--- config.mk ---
export PLATFORM = asap7
export DESIGN_NAME = lsu_ctrl_flat
export DESIGN_NICKNAME = d
export VERILOG_FILES = /design/src/rtl/lsu_ctrl_if.sv /design/src/rtl/lsu_ctrl.sv /design/src/flat_wrapper.sv
export SDC_FILE = /design/constraint.sdc
export NUM_CORES = 1
export LEC_CHECK = 0
export ABC_AREA = 0
export BUFFER_PORTS_ARGS = -buffer_cell BUFx2_ASAP7_75t_R
export CAP_MARGIN = 25
export CORE_AREA = 3 3 17.1 18.7
export CORNER = BC
export CTS_CLUSTER_SIZE = 14
export DETAILED_ROUTE_END_ITERATION = 12
export DIE_AREA = 0 0 20.1 21.7
export PLACE_DENSITY = 0.68
export SYNTH_ARGS = -nofsm -noshare
export SYNTH_HDL_FRONTEND = slang
export SYNTH_SLANG_ARGS = --single-unit
--- constraint.sdc ---
# times in ps, capacitances in fF
create_clock -name clk -period 170 [get_ports clk]
set_input_delay 17 -clock clk [delete_from_list [all_inputs] [get_ports clk]]
set_output_delay 17 -clock clk [all_outputs]
set_load 10 [all_outputs]
--- src/rtl/lsu_ctrl_if.sv ---
// Bundle of the load/store unit's CPU request/response handshake and its data-memory bus.
// The unit is the master (memory initiator, CPU responder); the environment is the slave.
interface lsu_ctrl_if #(
  parameter int ADDR_WIDTH = 11
);
  logic                  req_valid;
  logic                  req_ready;
  logic                  req_we;
  logic [1:0]            req_size;
  logic                  req_unsigned;
  logic [31:0]           req_addr;
  logic [31:0]           req_wdata;
  logic                  resp_valid;
  logic                  resp_ready;
  logic [31:0]           resp_rdata;
  logic                  resp_err;
  logic                  mem_read;
  logic                  mem_write;
  logic [ADDR_WIDTH-1:0] mem_addr;
  logic [31:0]           mem_wdata;
  logic [31:0]           mem_rdata;

  modport master (
    input  req_valid, req_we, req_size, req_unsigned, req_addr, req_wdata,
    input  resp_ready, mem_rdata,
    output req_ready, resp_valid, resp_rdata, resp_err,
    output mem_read, mem_write, mem_addr, mem_wdata
  );

  modport slave (
    output req_valid, req_we, req_size, req_unsigned, req_addr, req_wdata,
    output resp_ready, mem_rdata,
    input  req_ready, resp_valid, resp_rdata, resp_err,
    input  mem_read, mem_write, mem_addr, mem_wdata
  );
endinterface

--- src/rtl/lsu_ctrl.sv ---
// Load/store unit: byte/half/word accesses to a single-port word memory, sub-word stores by read-modify-write.
// Optional macro LSU_MISALIGN_TRAP_EN: misaligned half/word requests respond at once with resp_err instead of force-aligning.
module lsu_ctrl #(
  parameter int ADDR_WIDTH = 11
) (
  input  logic        clk,
  input  logic        rst_n,
  lsu_ctrl_if.master  bus
);

  typedef enum logic [2:0] {
    IDLE,
    LOAD,
    STORE,
    RMW_RD,
    RMW_WR,
    RESP
  } state_t;

  state_t                r_state;
  logic                  r_we;
  logic [1:0]            r_size;
  logic                  r_unsigned;
  logic [ADDR_WIDTH+1:0] r_addr;
  logic [31:0]           r_wdata;

  logic                  r_req_ready;
  logic                  r_resp_valid;
  logic [31:0]           r_resp_rdata;
  logic                  r_resp_err;
  logic                  r_mem_read;
  logic                  r_mem_write;
  logic [ADDR_WIDTH-1:0] r_mem_addr;
  logic [31:0]           r_mem_wdata;

  logic                  w_accept;
  logic                  w_misaligned;

  function automatic logic [31:0] extend_load(input logic [31:0] word, input logic [1:0] lane,
                                              input logic [1:0] size, input logic uns);
    logic [7:0]  b;
    logic [15:0] h;
    b = word[{lane, 3'b000} +: 8];
    h = lane[1] ? word[31:16] : word[15:0];
    case (size)
      2'b00:   extend_load = {{24{~uns & b[7]}}, b};
      2'b01:   extend_load = {{16{~uns & h[15]}}, h};
      default: extend_load = word;
    endcase
  endfunction

  // Only byte and half stores reach the merge, so anything other than byte is a half.
  function automatic logic [31:0] merge_store(input logic [31:0] word, input logic [31:0] wdata,
                                              input logic [1:0] lane, input logic [1:0] size);
    merge_store = word;
    if (size == 2'b00) merge_store[{lane, 3'b000} +: 8] = wdata[7:0];
    else               merge_store[{lane[1], 4'b0000} +: 16] = wdata[15:0];
  endfunction

  assign w_accept = bus.req_valid & r_req_ready;

`ifdef LSU_MISALIGN_TRAP_EN
  assign w_misaligned = (bus.req_size == 2'b01) ? bus.req_addr[0] :
                        (bus.req_size[1] ? (bus.req_addr[1:0] != 2'b00) : 1'b0);
`else
  assign w_misaligned = 1'b0;
`endif

  // Every bus-visible output is a register updated alongside the state, so nothing toggles combinationally.
  always_ff @(posedge clk or negedge rst_n) begin
    if (!rst_n) begin
      r_state      <= IDLE;
      r_we         <= 1'b0;
      r_size       <= 2'b00;
      r_unsigned   <= 1'b0;
      r_addr       <= '0;
      r_wdata      <= '0;
      r_req_ready  <= 1'b1;
      r_resp_valid <= 1'b0;
      r_resp_rdata <= '0;
      r_resp_err   <= 1'b0;
      r_mem_read   <= 1'b0;
      r_mem_write  <= 1'b0;
      r_mem_addr   <= '0;
      r_mem_wdata  <= '0;
    end else begin
      case (r_state)
        IDLE: begin
          if (w_accept) begin
            r_we         <= bus.req_we;
            r_size       <= bus.req_size;
            r_unsigned   <= bus.req_unsigned;
            r_addr       <= bus.req_addr[ADDR_WIDTH+1:0];
            r_wdata      <= bus.req_wdata;
            r_req_ready  <= 1'b0;
            r_resp_err   <= 1'b0;
            r_resp_rdata <= '0;
            r_mem_addr   <= bus.req_addr[ADDR_WIDTH+1:2];
            if (w_misaligned) begin
              r_state      <= RESP;
              r_resp_valid <= 1'b1;
              r_resp_err   <= 1'b1;
            end else if (!bus.req_we) begin
              r_state    <= LOAD;
              r_mem_read <= 1'b1;
            end else if (bus.req_size[1]) begin
              r_state     <= STORE;
              r_mem_write <= 1'b1;
              r_mem_wdata <= bus.req_wdata;
            end else begin
              r_state    <= RMW_RD;
              r_mem_read <= 1'b1;
            end
          end
        end
        LOAD: begin
          r_mem_read   <= 1'b0;
          r_resp_rdata <= r_we ? 32'h0 : extend_load(bus.mem_rdata, r_addr[1:0], r_size, r_unsigned);
          r_resp_valid <= 1'b1;
          r_state      <= RESP;
        end
        STORE: begin
          r_mem_write  <= 1'b0;
          r_resp_valid <= 1'b1;
          r_state      <= RESP;
        end
        RMW_RD: begin
          r_mem_read  <= 1'b0;
          r_mem_write <= 1'b1;
          r_mem_wdata <= merge_store(bus.mem_rdata, r_wdata, r_addr[1:0], r_size);
          r_state     <= RMW_WR;
        end
        RMW_WR: begin
          r_mem_write  <= 1'b0;
          r_resp_valid <= 1'b1;
          r_state      <= RESP;
        end
        RESP: begin
          if (bus.resp_ready) begin
            r_resp_valid <= 1'b0;
            r_req_ready  <= 1'b1;
            r_state      <= IDLE;
          end
        end
        default: r_state <= IDLE;
      endcase
    end
  end

  assign bus.req_ready  = r_req_ready;
  assign bus.resp_valid = r_resp_valid;
  assign bus.resp_rdata = r_resp_rdata;
  assign bus.resp_err   = r_resp_err;
  assign bus.mem_read   = r_mem_read;
  assign bus.mem_write  = r_mem_write;
  assign bus.mem_addr   = r_mem_addr;
  assign bus.mem_wdata  = r_mem_wdata;

endmodule

--- src/flat_wrapper.sv ---
// flat-port wrapper written by rule: the top's interface ports become plain ports
module lsu_ctrl_flat 
#(
  parameter int ADDR_WIDTH = 11
)
  (clk, rst_n, bus_req_valid, bus_req_we, bus_req_size, bus_req_unsigned, bus_req_addr, bus_req_wdata, bus_resp_ready, bus_mem_rdata, bus_req_ready, bus_resp_valid, bus_resp_rdata, bus_resp_err, bus_mem_read, bus_mem_write, bus_mem_addr, bus_mem_wdata);
  lsu_ctrl_if #(.ADDR_WIDTH(ADDR_WIDTH)) bus_i ();
  input  logic clk;
  input  logic rst_n;
  input wire logic [$bits(bus_i.req_valid)-1:0] bus_req_valid;
  input wire logic [$bits(bus_i.req_we)-1:0] bus_req_we;
  input wire logic [$bits(bus_i.req_size)-1:0] bus_req_size;
  input wire logic [$bits(bus_i.req_unsigned)-1:0] bus_req_unsigned;
  input wire logic [$bits(bus_i.req_addr)-1:0] bus_req_addr;
  input wire logic [$bits(bus_i.req_wdata)-1:0] bus_req_wdata;
  input wire logic [$bits(bus_i.resp_ready)-1:0] bus_resp_ready;
  input wire logic [$bits(bus_i.mem_rdata)-1:0] bus_mem_rdata;
  output wire logic [$bits(bus_i.req_ready)-1:0] bus_req_ready;
  output wire logic [$bits(bus_i.resp_valid)-1:0] bus_resp_valid;
  output wire logic [$bits(bus_i.resp_rdata)-1:0] bus_resp_rdata;
  output wire logic [$bits(bus_i.resp_err)-1:0] bus_resp_err;
  output wire logic [$bits(bus_i.mem_read)-1:0] bus_mem_read;
  output wire logic [$bits(bus_i.mem_write)-1:0] bus_mem_write;
  output wire logic [$bits(bus_i.mem_addr)-1:0] bus_mem_addr;
  output wire logic [$bits(bus_i.mem_wdata)-1:0] bus_mem_wdata;
  assign bus_i.req_valid = bus_req_valid;
  assign bus_i.req_we = bus_req_we;
  assign bus_i.req_size = bus_req_size;
  assign bus_i.req_unsigned = bus_req_unsigned;
  assign bus_i.req_addr = bus_req_addr;
  assign bus_i.req_wdata = bus_req_wdata;
  assign bus_i.resp_ready = bus_resp_ready;
  assign bus_i.mem_rdata = bus_mem_rdata;
  assign bus_req_ready = bus_i.req_ready;
  assign bus_resp_valid = bus_i.resp_valid;
  assign bus_resp_rdata = bus_i.resp_rdata;
  assign bus_resp_err = bus_i.resp_err;
  assign bus_mem_read = bus_i.mem_read;
  assign bus_mem_write = bus_i.mem_write;
  assign bus_mem_addr = bus_i.mem_addr;
  assign bus_mem_wdata = bus_i.mem_wdata;
  lsu_ctrl #(.ADDR_WIDTH(ADDR_WIDTH)) u_core (.clk(clk), .rst_n(rst_n), .bus(bus_i));
endmodule
## Word level (Yosys, flattened, before mapping)

Index checks and enable logic that the tools add are counted.

- $add $sub $neg: 2
- Equality and inequality tests: 11
- Shifts and indexed selects: 5
- Multiplexer cells: 30
- Bitwise logic cells: 4
- Reduce and logical (&&, ||, !) cells: 19

Operators by type and width:

| cell | number |
|---|---|
| 32-bit two-way mux | 6 |
| 32-bit one-hot mux with 2 select lines | 3 |
| 32-bit bitwise mux | 2 |
| 16-bit by 7-bit variable shift with 32-bit output (first input constant) | 1 |
| 8-bit by 7-bit variable shift with 32-bit output (first input constant) | 1 |
| 16-bit by 7-bit indexed part select with 32-bit output | 1 |
| 32-bit by 6-bit indexed part select with 8-bit output | 1 |
| 8-bit by 7-bit indexed part select with 32-bit output | 1 |
| 16-bit two-way mux | 1 |
| 5-bit negation with 7-bit output | 2 |
| 3-bit one-hot mux with 4 select lines | 1 |
| 1-bit two-way mux | 10 |
| 2-bit nonzero test | 5 |
| 3-bit two-way mux | 3 |
| 2-bit AND reduction | 4 |
| 4-bit AND reduction | 2 |
| 3-bit by 2-bit == test with 1-bit output (second input constant) | 2 |
| 3-bit == test (second input constant) | 2 |
| 2-bit != test (second input constant) | 3 |
| 1-bit one-hot mux with 2 select lines | 3 |
| 3-bit AND reduction | 2 |
| 2-bit OR reduction | 2 |
| 1-bit AND | 3 |
| 3-bit by 1-bit == test with 1-bit output (second input constant) | 1 |
| other kinds (9) | 9 |

- Flip-flop bits (word level): 104
- Input bits: 104
- Word-level logic and storage cells: 84

## Longest topological paths before layout

Gate-level depths: netlist (run 1).

- Depth after elaboration: 5
- Depth in mapped cells: 9

## Worst setup path before layout (run 1)

No wires, ideal clock.

- Path type: reg-to-reg
- Start point: reg u_core.r_req_ready (netlist: u_core.bus.req_ready)
- End point: reg u_core.r_mem_wdata[18] (netlist: u_core.bus.mem_wdata[18])
- Arrival: 192.0 ps
- Path slack: -37.4 ps
- Cell stages (with the launch flop): 8
- Cells stage by stage: DFFASRHQNx1 INVx1 AND5x2 OA21x2 BUFx3 BUFx4f OAI21x1 OAI22x1

- Word-level cells in the longest chain between the ends: 3

Ends and longest elaborated chain:

| element | line | source |
|---|---|---|
| start, declared | lsu_ctrl.sv:27 | `logic r_req_ready;` |
| start signal, assigned | lsu_ctrl.sv:78 | `r_req_ready <= 1'b1;` |
| start signal, assigned | lsu_ctrl.sv:95 | `r_req_ready <= 1'b0;` |
| start signal, assigned | lsu_ctrl.sv:141 | `r_req_ready <= 1'b1;` |
| 1-bit AND | lsu_ctrl.sv:60 | `assign w_accept = bus.req_valid & r_req_ready;` |
| 2-bit by 1-bit != test with 1-bit output (no line) | -- |  |
| 4-bit AND reduction (no line) | -- |  |
| end signal, assigned | lsu_ctrl.sv:109 | `r_mem_wdata <= bus.req_wdata;` |
| end signal, assigned | lsu_ctrl.sv:130 | `r_mem_wdata <= merge_store(bus.mem_rdata, r_wdata, r_addr[1:0], r_size);` |
| end, declared | lsu_ctrl.sv:34 | `logic [31:0] r_mem_wdata;` |

No other way between the ends.
A chain may end at the register's enable or synchronous reset.

## Final worst setup path (run 1)

- Start point: reg u_core.r_addr[1]
- End point: reg u_core.r_mem_wdata[10] (netlist: u_core.bus.mem_wdata[10])

- Word-level cells in the longest chain between the ends: 5
- Elaborated cells between the ends (all ways): 10
- Those cells by class: 2 x add/sub; 4 x shift; 4 x mux

Ends and longest elaborated chain:

| element | line | source |
|---|---|---|
| start, declared | lsu_ctrl.sv:24 | `logic [ADDR_WIDTH+1:0] r_addr;` |
| start signal, assigned | lsu_ctrl.sv:93 | `r_addr <= bus.req_addr[ADDR_WIDTH+1:0];` |
| 5-bit negation with 7-bit output (on tied branches) | lsu_ctrl.sv:57, lsu_ctrl.sv:56 |  |
| 16-bit by 7-bit indexed part select with 32-bit output, or another cell as far along | lsu_ctrl.sv:57 | `else merge_store[{lane[1], 4'b0000} +: 16] = wdata[15:0];` |
| 32-bit bitwise mux (on tied branches) | lsu_ctrl.sv:57, lsu_ctrl.sv:56 |  |
| 32-bit two-way mux (*) | lsu_ctrl.sv:56 | `if (size == 2'b00) merge_store[{lane, 3'b000} +: 8] = wdata[7:0];` |
| 32-bit one-hot mux with 2 select lines (*) | lsu_ctrl.sv:87 | `case (r_state)` |

Every way passes the cells marked *; elsewhere a longest branch is shown, timed or not.

==> results of run 1 <==
-- routing by layer --
| metal | GRT usage | wire length (um) | part of all wire |
|---|---|---|---|
| M7 | 0 | 0 | 0 |
| M6 | 0 | 0 | 0 |
| M5 | 0.02498 | 132 | 0.044 |
| M4 | 0.04256 | 444 | 0.15 |
| M3 | 0.1557 | 1414 | 0.47 |
| M2 | 0.1606 | 987 | 0.33 |
-- layout make-up --
cell class | count | area, um^2 | area share
clock buffer | 10 | 1.094 | 0.008140
clock inverter | 6 | 0.8165 | 0.006078
inverter | 97 | 4.301 | 0.03202
multi-input combinational | 384 | 43.26 | 0.3220
sequential | 104 | 39.42 | 0.2935
tap | 114 | 3.324 | 0.02474
tie | 105 | 4.593 | 0.03419
timing repair buffer | 447 | 37.53 | 0.2794
-- metrics by stage --
| step | hold slack [ps] | setup WS (ps) |
|---|---|---|
| 2_1_floorplan | -8.792 | -19.71 |
| 3_3_place_gp | 26.97 | -16.21 |
| 4_1_cts | 0.1121 | -20.23 |
| 6_report | 2.201 | -26.50 |
| 3_5_place_dp | 26.86 | -17.24 |
| 5_1_grt | 0.1046 | -27.59 |
-- where the power goes --
part / total [mW] / switching (mW) / internal (mW) / leakage (nW)
logic: 4.51 / 2.56 / 1.94 / 61.0
registers: 1.89 / 0.386 / 1.51 / 12.0
clock network: 0.534 / 0.350 / 0.184 / 1.32
-- repair_timing --
action                     in CTS  in global routing
pin swaps                       9                 29
setup endpoints to repair      98                100
hold buffers                  162                  1
gates cloned                    8                  6
setup buffers                  13                 12
hold endpoints to repair      107                  1
resized for setup              33                 53
-- cells by family (layout without fill, tap and decap cells) --
group | count (synthesis) | in the layout | synth area share
buffers and inverters | 151 | 560 | 0.1026
DFF | 104 | 104 | 0.4395
xor gates and xnor gates | 1 | 1 | 0.001788
adders and majority gates | 1 | 1 | 0.001463
and+or+nand+nor | 116 | 117 | 0.1175
AOI/OAI and AO/OA | 265 | 265 | 0.3363
other | 2 | 105 | 0.0009751
-- critical path: stages, from the launching register on --
cell and delay [ps]:
DFFASRHQNx1_ASAP7_75t_R 59, BUFx6f_ASAP7_75t_R 23, BUFx6f_ASAP7_75t_R 17, AO21x1_ASAP7_75t_R 19
OA211x2_ASAP7_75t_R 25, OR3x1_ASAP7_75t_R 22, AOI22x1_ASAP7_75t_R 12
-- placed cells by master, fill, tap and decap left out, drive strengths merged --
master     count
OR3           10
AOI211         1
OA21          24
AND5           1
TIEHI        104
BUF          457
TIELO          1
AO22          17
NAND3          1
NOR2          45
NAND2         33
MAJ            1
AO21          84
AND3           3
AOI22          9
OAI21         28
OR4            2
XOR2           1
OA211         35
AND2          15
DFFASRHQN    104
OR2            5
CKINVDC        1
AND4           2
AO32          10
OAI22         16
AO221         17
AOI21         11
INV          102
OA22          13
-- worst paths after layout --
kind                                          startpoint  cells past startpoint                        to
min in group asynchronous                          rst_n                      4    u_core.bus.mem_addr[8]
worst max-delay path                    u_core.r_addr[1]                      6  u_core.bus.mem_wdata[10]
worst max register to register          u_core.r_addr[1]                      6  u_core.bus.mem_wdata[10]
max in group asynchronous                          rst_n                      4      u_core.bus.req_ready
worst min register to register  u_core.bus.mem_wdata[21]                      1  u_core.bus.mem_wdata[21]
worst min-delay path                    bus_req_wdata[6]                      4         u_core.r_wdata[6]
-- sequential cells by signal (all words and copies together) (netlist names) --
| signal | cells |
|---|---|
| u_core.r_wdata | 16 |
| u_core.r_addr | 2 |
| u_core.bus.mem_addr | 11 |
| u_core.bus.resp_rdata | 32 |
| u_core.r_unsigned | 1 |
| u_core.bus.mem_read | 1 |
| u_core.bus.mem_wdata | 32 |
| u_core.r_size | 2 |
| u_core.bus.resp_valid | 1 |
| u_core.r_we | 1 |
| u_core.r_state | 3 |
| u_core.bus.req_ready | 1 |
| u_core.bus.mem_write | 1 |
==> impl_metrics.json, run 1 <==
{
  "cts_tree": "built",
  "placed_area_um2": 113.9,
  "dieWidth_um": 20.10,
  "ant_nets": 0,
  "power.total_mw": 6.932,
  "detailedRoute.firstIterationViolations": 239,
  "cp_data_arrival_time_ps": 234,
  "drive_gt1_frac": 0.5230,
  "drt_first_pass_iters": 4,
  "layout.cells.non_filler": 1267,
  "deepest_level_of_the_cts_h_tree": 3,
  "ff_latch_count_synth": 104,
  "power_density_nw_per_um2": 51600,
  "clock-sinks": 104,
  "setup_violations": 97,
  "yosysTopAreaCellShare": 0.4395,
  "final_core_util": 0.6217,
  "gpl.final_weighted_congestion": 0.5654,
  "power_leakage_nw": 74.28,
  "drc_errors": 0,
  "design.core.area_um2": 216.1,
  "die_h_um": 21.70,
  "final_net_count": 1252,
  "gr-total-overflow": 0,
  "tightest_hold_check_type": "primary input to register",
  "dp_hpwl_um": 2238,
  "drt_wl_total_um": 2979,
  "antenna-diode-count": 0,
  "syn-cell-area_um2": 89.71,
  "clk_path_buf_depth": 2,
  "violations": "setup timing",
  "dominantRegCellSynth": "DFFASRHQNx1_ASAP7_75t_R",
  "worst_setup_path_start_kind": "register",
  "worst_setup_hold_path_clk_slew_ps": 24,
  "synth.top_cells.by_count": "DFFASRHQNx1_ASAP7_75t_R, INVx1_ASAP7_75t_R, AO21x1_ASAP7_75t_R",
  "global_route.usage.total": 0.07857,
  "synthToLayoutAreaGrowth_pct": 49.75,
  "path_max_fanout": 17,
  "maxSlewViolCount": 0,
  "cts-buffers-inserted": 9,
  "final-hold-violation-count": 0,
  "post_route_skew_ps": 3.819,
  "critical_path_class": "register to register",
  "floorplan.io_pins": 184,
  "synth-warning-count": 1,
  "timing.max_cap.violations": 0,
  "wire_length_of_the_first_global_routing_pass_um": 4360,
  "ir_worst_vdd_mv": 13.64,
  "synth_area_leaders": "DFFASRHQNx1_ASAP7_75t_R, AO21x1_ASAP7_75t_R, INVx1_ASAP7_75t_R",
  "worst_pin_slew_ps": 61.55,
  "final_period_minus_worst_setup_slack_ps": 196.5,
  "ys_async_sr_fraction": 1.000,
  "timing.slew.headroom": 0.8077,
  "finish.instance_area_um2": 134.3,
  "syn_inst": 640,
  "max_freq_ghz": 5.089,
  "maximum_number_of_pins_on_one_net_before_global_route_repair": 35,
  "timing.critical_path.to_type": "register",
  "final.fill_count": 1123,
  "synth.most_common_cell": "DFFASRHQNx1_ASAP7_75t_R",
  "clockRootBuffer": "BUFx4_ASAP7_75t_R",
  "synth.lib_cells_used.distinct": 35,
  "synth_sequential_area_ratio": 0.4395,
  "timing.final.ws_setup_ps": -26.50,
  "clock_latency_ps": 52,
  "rsz0062_at_grt": "true",
  "place.port_buffers": 163,
  "rows": 57,
  "worst-endpoint-required_ps": 208,
  "min_period_over_period": 1.156,
  "post_drt_via_cell_ratio": 6.570,
  "vias": 8324,
  "synth_area_per_cell_um2": 0.1402,
  "ff2ff_setup_slack_ps": -27,
  "avgRoutedWirePerCell_um": 2.351,
  "initial_core_util": 0.4152,
  "die-area_um2": 436.2,
  "placed_cells": 1053,
  "status": "complete, but fails checks",
  "post-synth-top-area-cell": "DFFASRHQNx1_ASAP7_75t_R",
  "setup-tns-final_ps": -1667,
  "grt_pass1_vias": 7697
}
No activity file was read; power rests on OpenSTA's default activity.
==> run 2: changes to the inputs <==
--- a/config.mk
+++ b/config.mk
@@ -6,14 +6,13 @@
 export NUM_CORES = 1
 export LEC_CHECK = 0
 export ABC_AREA = 0
-export BUFFER_PORTS_ARGS = -buffer_cell BUFx2_ASAP7_75t_R
 export CAP_MARGIN = 25
 export CORE_AREA = 3 3 17.1 18.7
 export CORNER = BC
 export CTS_CLUSTER_SIZE = 14
 export DETAILED_ROUTE_END_ITERATION = 12
 export DIE_AREA = 0 0 20.1 21.7
-export PLACE_DENSITY = 0.68
+export DONT_BUFFER_PORTS = 1
 export SYNTH_ARGS = -nofsm -noshare
 export SYNTH_HDL_FRONTEND = slang
 export SYNTH_SLANG_ARGS = --single-unit
==> constraint.sdc (replaced) <==
# times in ps, capacitances in fF
create_clock -name clk -period 200 [get_ports clk]
set_input_delay 20 -clock clk [delete_from_list [all_inputs] [get_ports clk]]
set_output_delay 20 -clock clk [all_outputs]
set_load 10 [all_outputs]
==> run 2 against run 1 <==
The run now ends clean. Clock-buffer cell count decreased by 1. Critical path depth unchanged. Clock power is 20% lower. Non-clock buffer count is 166 lower. Sequential share of layout area increased by 4.2 points. Utilization down 7.8 points. Cell area down 13%.
==> impl_metrics.json, run 2 (same netlist as run 1, synthesis figures left out) <==
{
  "status": "completed",
  "min_period_over_period": 0.9991,
  "power.sequential.fraction": 0.302,
  "clock_latency_ps": 51,
  "final_core_util": 0.5435,
  "layout_common_cells": "BUFx2_ASAP7_75t_R, DFFASRHQNx1_ASAP7_75t_R, TIEHIx1_ASAP7_75t_R",
  "maximum_number_of_pins_on_one_net_before_global_route_repair": 64,
  "detailedRoute.firstIterationViolations": 218,
  "initial_core_util": 0.4152,
  "cp_slowest_stage_delay_ps": 52,
  "design.core.area_um2": 216.1,
  "power.total_mw": 5.194,
  "gr-total-overflow": 0,
  "most_common_library_cell_in_the_layout_ignoring_fill_and_taps": "BUFx2_ASAP7_75t_R",
  "depth_of_the_worst_register_to_register_path": 6,
  "reg2reg_from": "u_core.r_state[0]",
  "worst_setup_path_start_kind": "register",
  "timing.critical_path.to_type": "register",
  "dp_hpwl_um": 2075,
  "power_density_nw_per_um2": 44230,
  "drc_errors": 0,
  "final_period_minus_worst_setup_slack_ps": 199.8,
  "antenna-diode-count": 0,
  "power_leakage_nw": 59.20,
  "clk_path_buf_depth": 2,
  "path_buf_inv": 1,
  "hold_path_depth": 4,
  "worst_setup_hold_path_clk_slew_ps": 24,
  "post_route_skew_ps": 3.641,
  "floorplan.io_pins": 184,
  "drt_first_pass_iters": 4,
  "global_route.usage.total": 0.07589,
  "multi_input_logic_area_um2": 41.31,
  "setup-tns-final_ps": 0,
  "die_h_um": 21.70,
  "tightest_hold_check_type": "primary input to register",
  "placed_cells": 851,
  "vias": 7757,
  "clockRootBuffer": "BUFx4_ASAP7_75t_R",
  "timing.critical_path.cells": "AND2x2 -> AND5x2 -> OA21x2 -> BUFx3 -> OAI21x1 -> OAI22x1",
  "power.internal_mw": 2.585,
  "post_drt_via_cell_ratio": 7.052,
  "final_net_count": 1085,
  "rsz0062_at_grt": "true",
  "timing.max_cap.violations": 0,
  "placed_area_um2": 97.80,
  "gpl.final_weighted_congestion": 0.5733,
  "critical-path-slowest-cell": "DFFASRHQNx1_ASAP7_75t_R",
  "ir_worst_vdd_mv": 10.68,
  "cts_tree": "built",
  "synthToLayoutAreaGrowth_pct": 30.91,
  "setup_violations": 0,
  "critical_path_class": "register to register",
  "category_of_cells_accounting_for_the_largest_share_of_critical_path_delay": "simple AND/OR/NAND/NOR gates",
  "ant_nets": 0,
  "cts-buffers-inserted": 9,
  "place.port_buffers": 0,
  "timing.rr.end": "u_core.bus.mem_wdata[2]",
  "deepest_level_of_the_cts_h_tree": 3,
  "maxSlewViolCount": 0,
  "ff2ff_setup_slack_ps": 0.2,
  "combPwrFrac": 0.616,
  "final-hold-violation-count": 0,
  "drive_gt1_frac": 0.4138,
  "avgRoutedWirePerCell_um": 2.623,
  "layout.cells.non_filler": 1100,
  "storage_cell_area_um2": 39.42,
  "drt_wl_total_um": 2885,
  "worst_pin_slew_ps": 169.6,
  "p_switching_mw": 2.609,
  "final.fill_count": 1092,
  "grt_pass1_vias": 6800,
  "worst-endpoint-required_ps": 238,
  "die-area_um2": 436.2,
  "switching_share": 0.5023,
  "cp_data_arrival_time_ps": 237,
  "timing.slew.headroom": 0.4700,
  "finish.instance_area_um2": 117.4,
  "hold_path.startpoint": "bus_req_addr[6]",
  "holdPathEnd": "u_core.bus.mem_addr[4]",
  "max_freq_ghz": 5.004,
  "clock-sinks": 104,
  "rows": 57,
  "wire_length_of_the_first_global_routing_pass_um": 4162,
  "path_max_fanout": 9,
  "dieWidth_um": 20.10,
  "power_frac_clock": 0.082
}
[run 2: cell count changes in the layout (fill, tap and decap cells not counted), sizes merged]
cell	previous run	this run
INV	102	103
BUF	457	290
NOR2	45	44
[run 2: area by class of cell]
type / instances / share of cell area
clock buffers: 9 / 0.007821
clock inverters: 7 / 0.007573
inverters: 97 / 0.03650
multi-input cells: 383 / 0.3517
flip-flops and latches: 104 / 0.3357
well taps: 114 / 0.02831
tie cells: 105 / 0.03911
repair buffers: 281 / 0.1933
[run 2: how the worst max path moves through the flow]
stage | from | to | cells after the start
6_report | u_core.r_state[0] | u_core.bus.mem_wdata[2] | 6
5_1_grt | u_core.r_state[0] | u_core.bus.mem_wdata[21] | 6
2_1_floorplan | u_core.r_addr[1] | u_core.bus.resp_rdata[21] | 7
3_3_place_gp | u_core.r_state[0] | u_core.bus.resp_rdata[26] | 7
3_5_place_dp | u_core.r_state[0] | u_core.bus.resp_rdata[30] | 7
4_1_cts | u_core.r_state[0] | u_core.bus.resp_rdata[30] | 7
[run 2: worst reg2reg max path, stage delays in order (launching register included)]
cell	delay, ps
DFFASRHQNx1_ASAP7_75t_R	52
AND2x2_ASAP7_75t_R	22
AND5x2_ASAP7_75t_R	32
OA21x2_ASAP7_75t_R	24
BUFx3_ASAP7_75t_R	28
OAI21x1_ASAP7_75t_R	16
OAI22x1_ASAP7_75t_R	13
[run 2: power by group through the flow]
stage | registers (mW) | clock network [mW] | logic (mW)
floorplan | 1.53 | 0 | 2.76
global placement | 1.58 | 0 | 2.98
detailed placement | 1.59 | 0 | 3.00
CTS | 1.56 | 0.432 | 3.15
global route | 1.59 | 0.454 | 3.31
finish | 1.57 | 0.428 | 3.20
[run 2: per-layer routing]
| metal | track usage | up-vias | routed length [um] |
|---|---|---|---|
| M1 | - | 2783 | - |
| M2 | 0.1507 | 4284 | 963 |
| M3 | 0.1535 | 567 | 1392 |
| M4 | 0.03772 | 123 | 368 |
| M5 | 0.02847 | 0 | 160 |
| M6 | 0 | 0 | 0 |
| M7 | 0 | - | 0 |
[run 2: repair_timing]
item,CTS,global route
setup endpoints to repair,0,57
hold endpoints to repair,207,27
setup buffers,0,11
hold buffers,175,47
[run 2: through the flow]
step	worst slack (ps)	hold WS [ps]
2_1_floorplan	8.771	-5.792
3_3_place_gp	6.983	11.01
3_5_place_dp	5.569	10.97
4_1_cts	1.463	-20.32
5_1_grt	-5.215	0.3445
6_report	0.1721	2.516
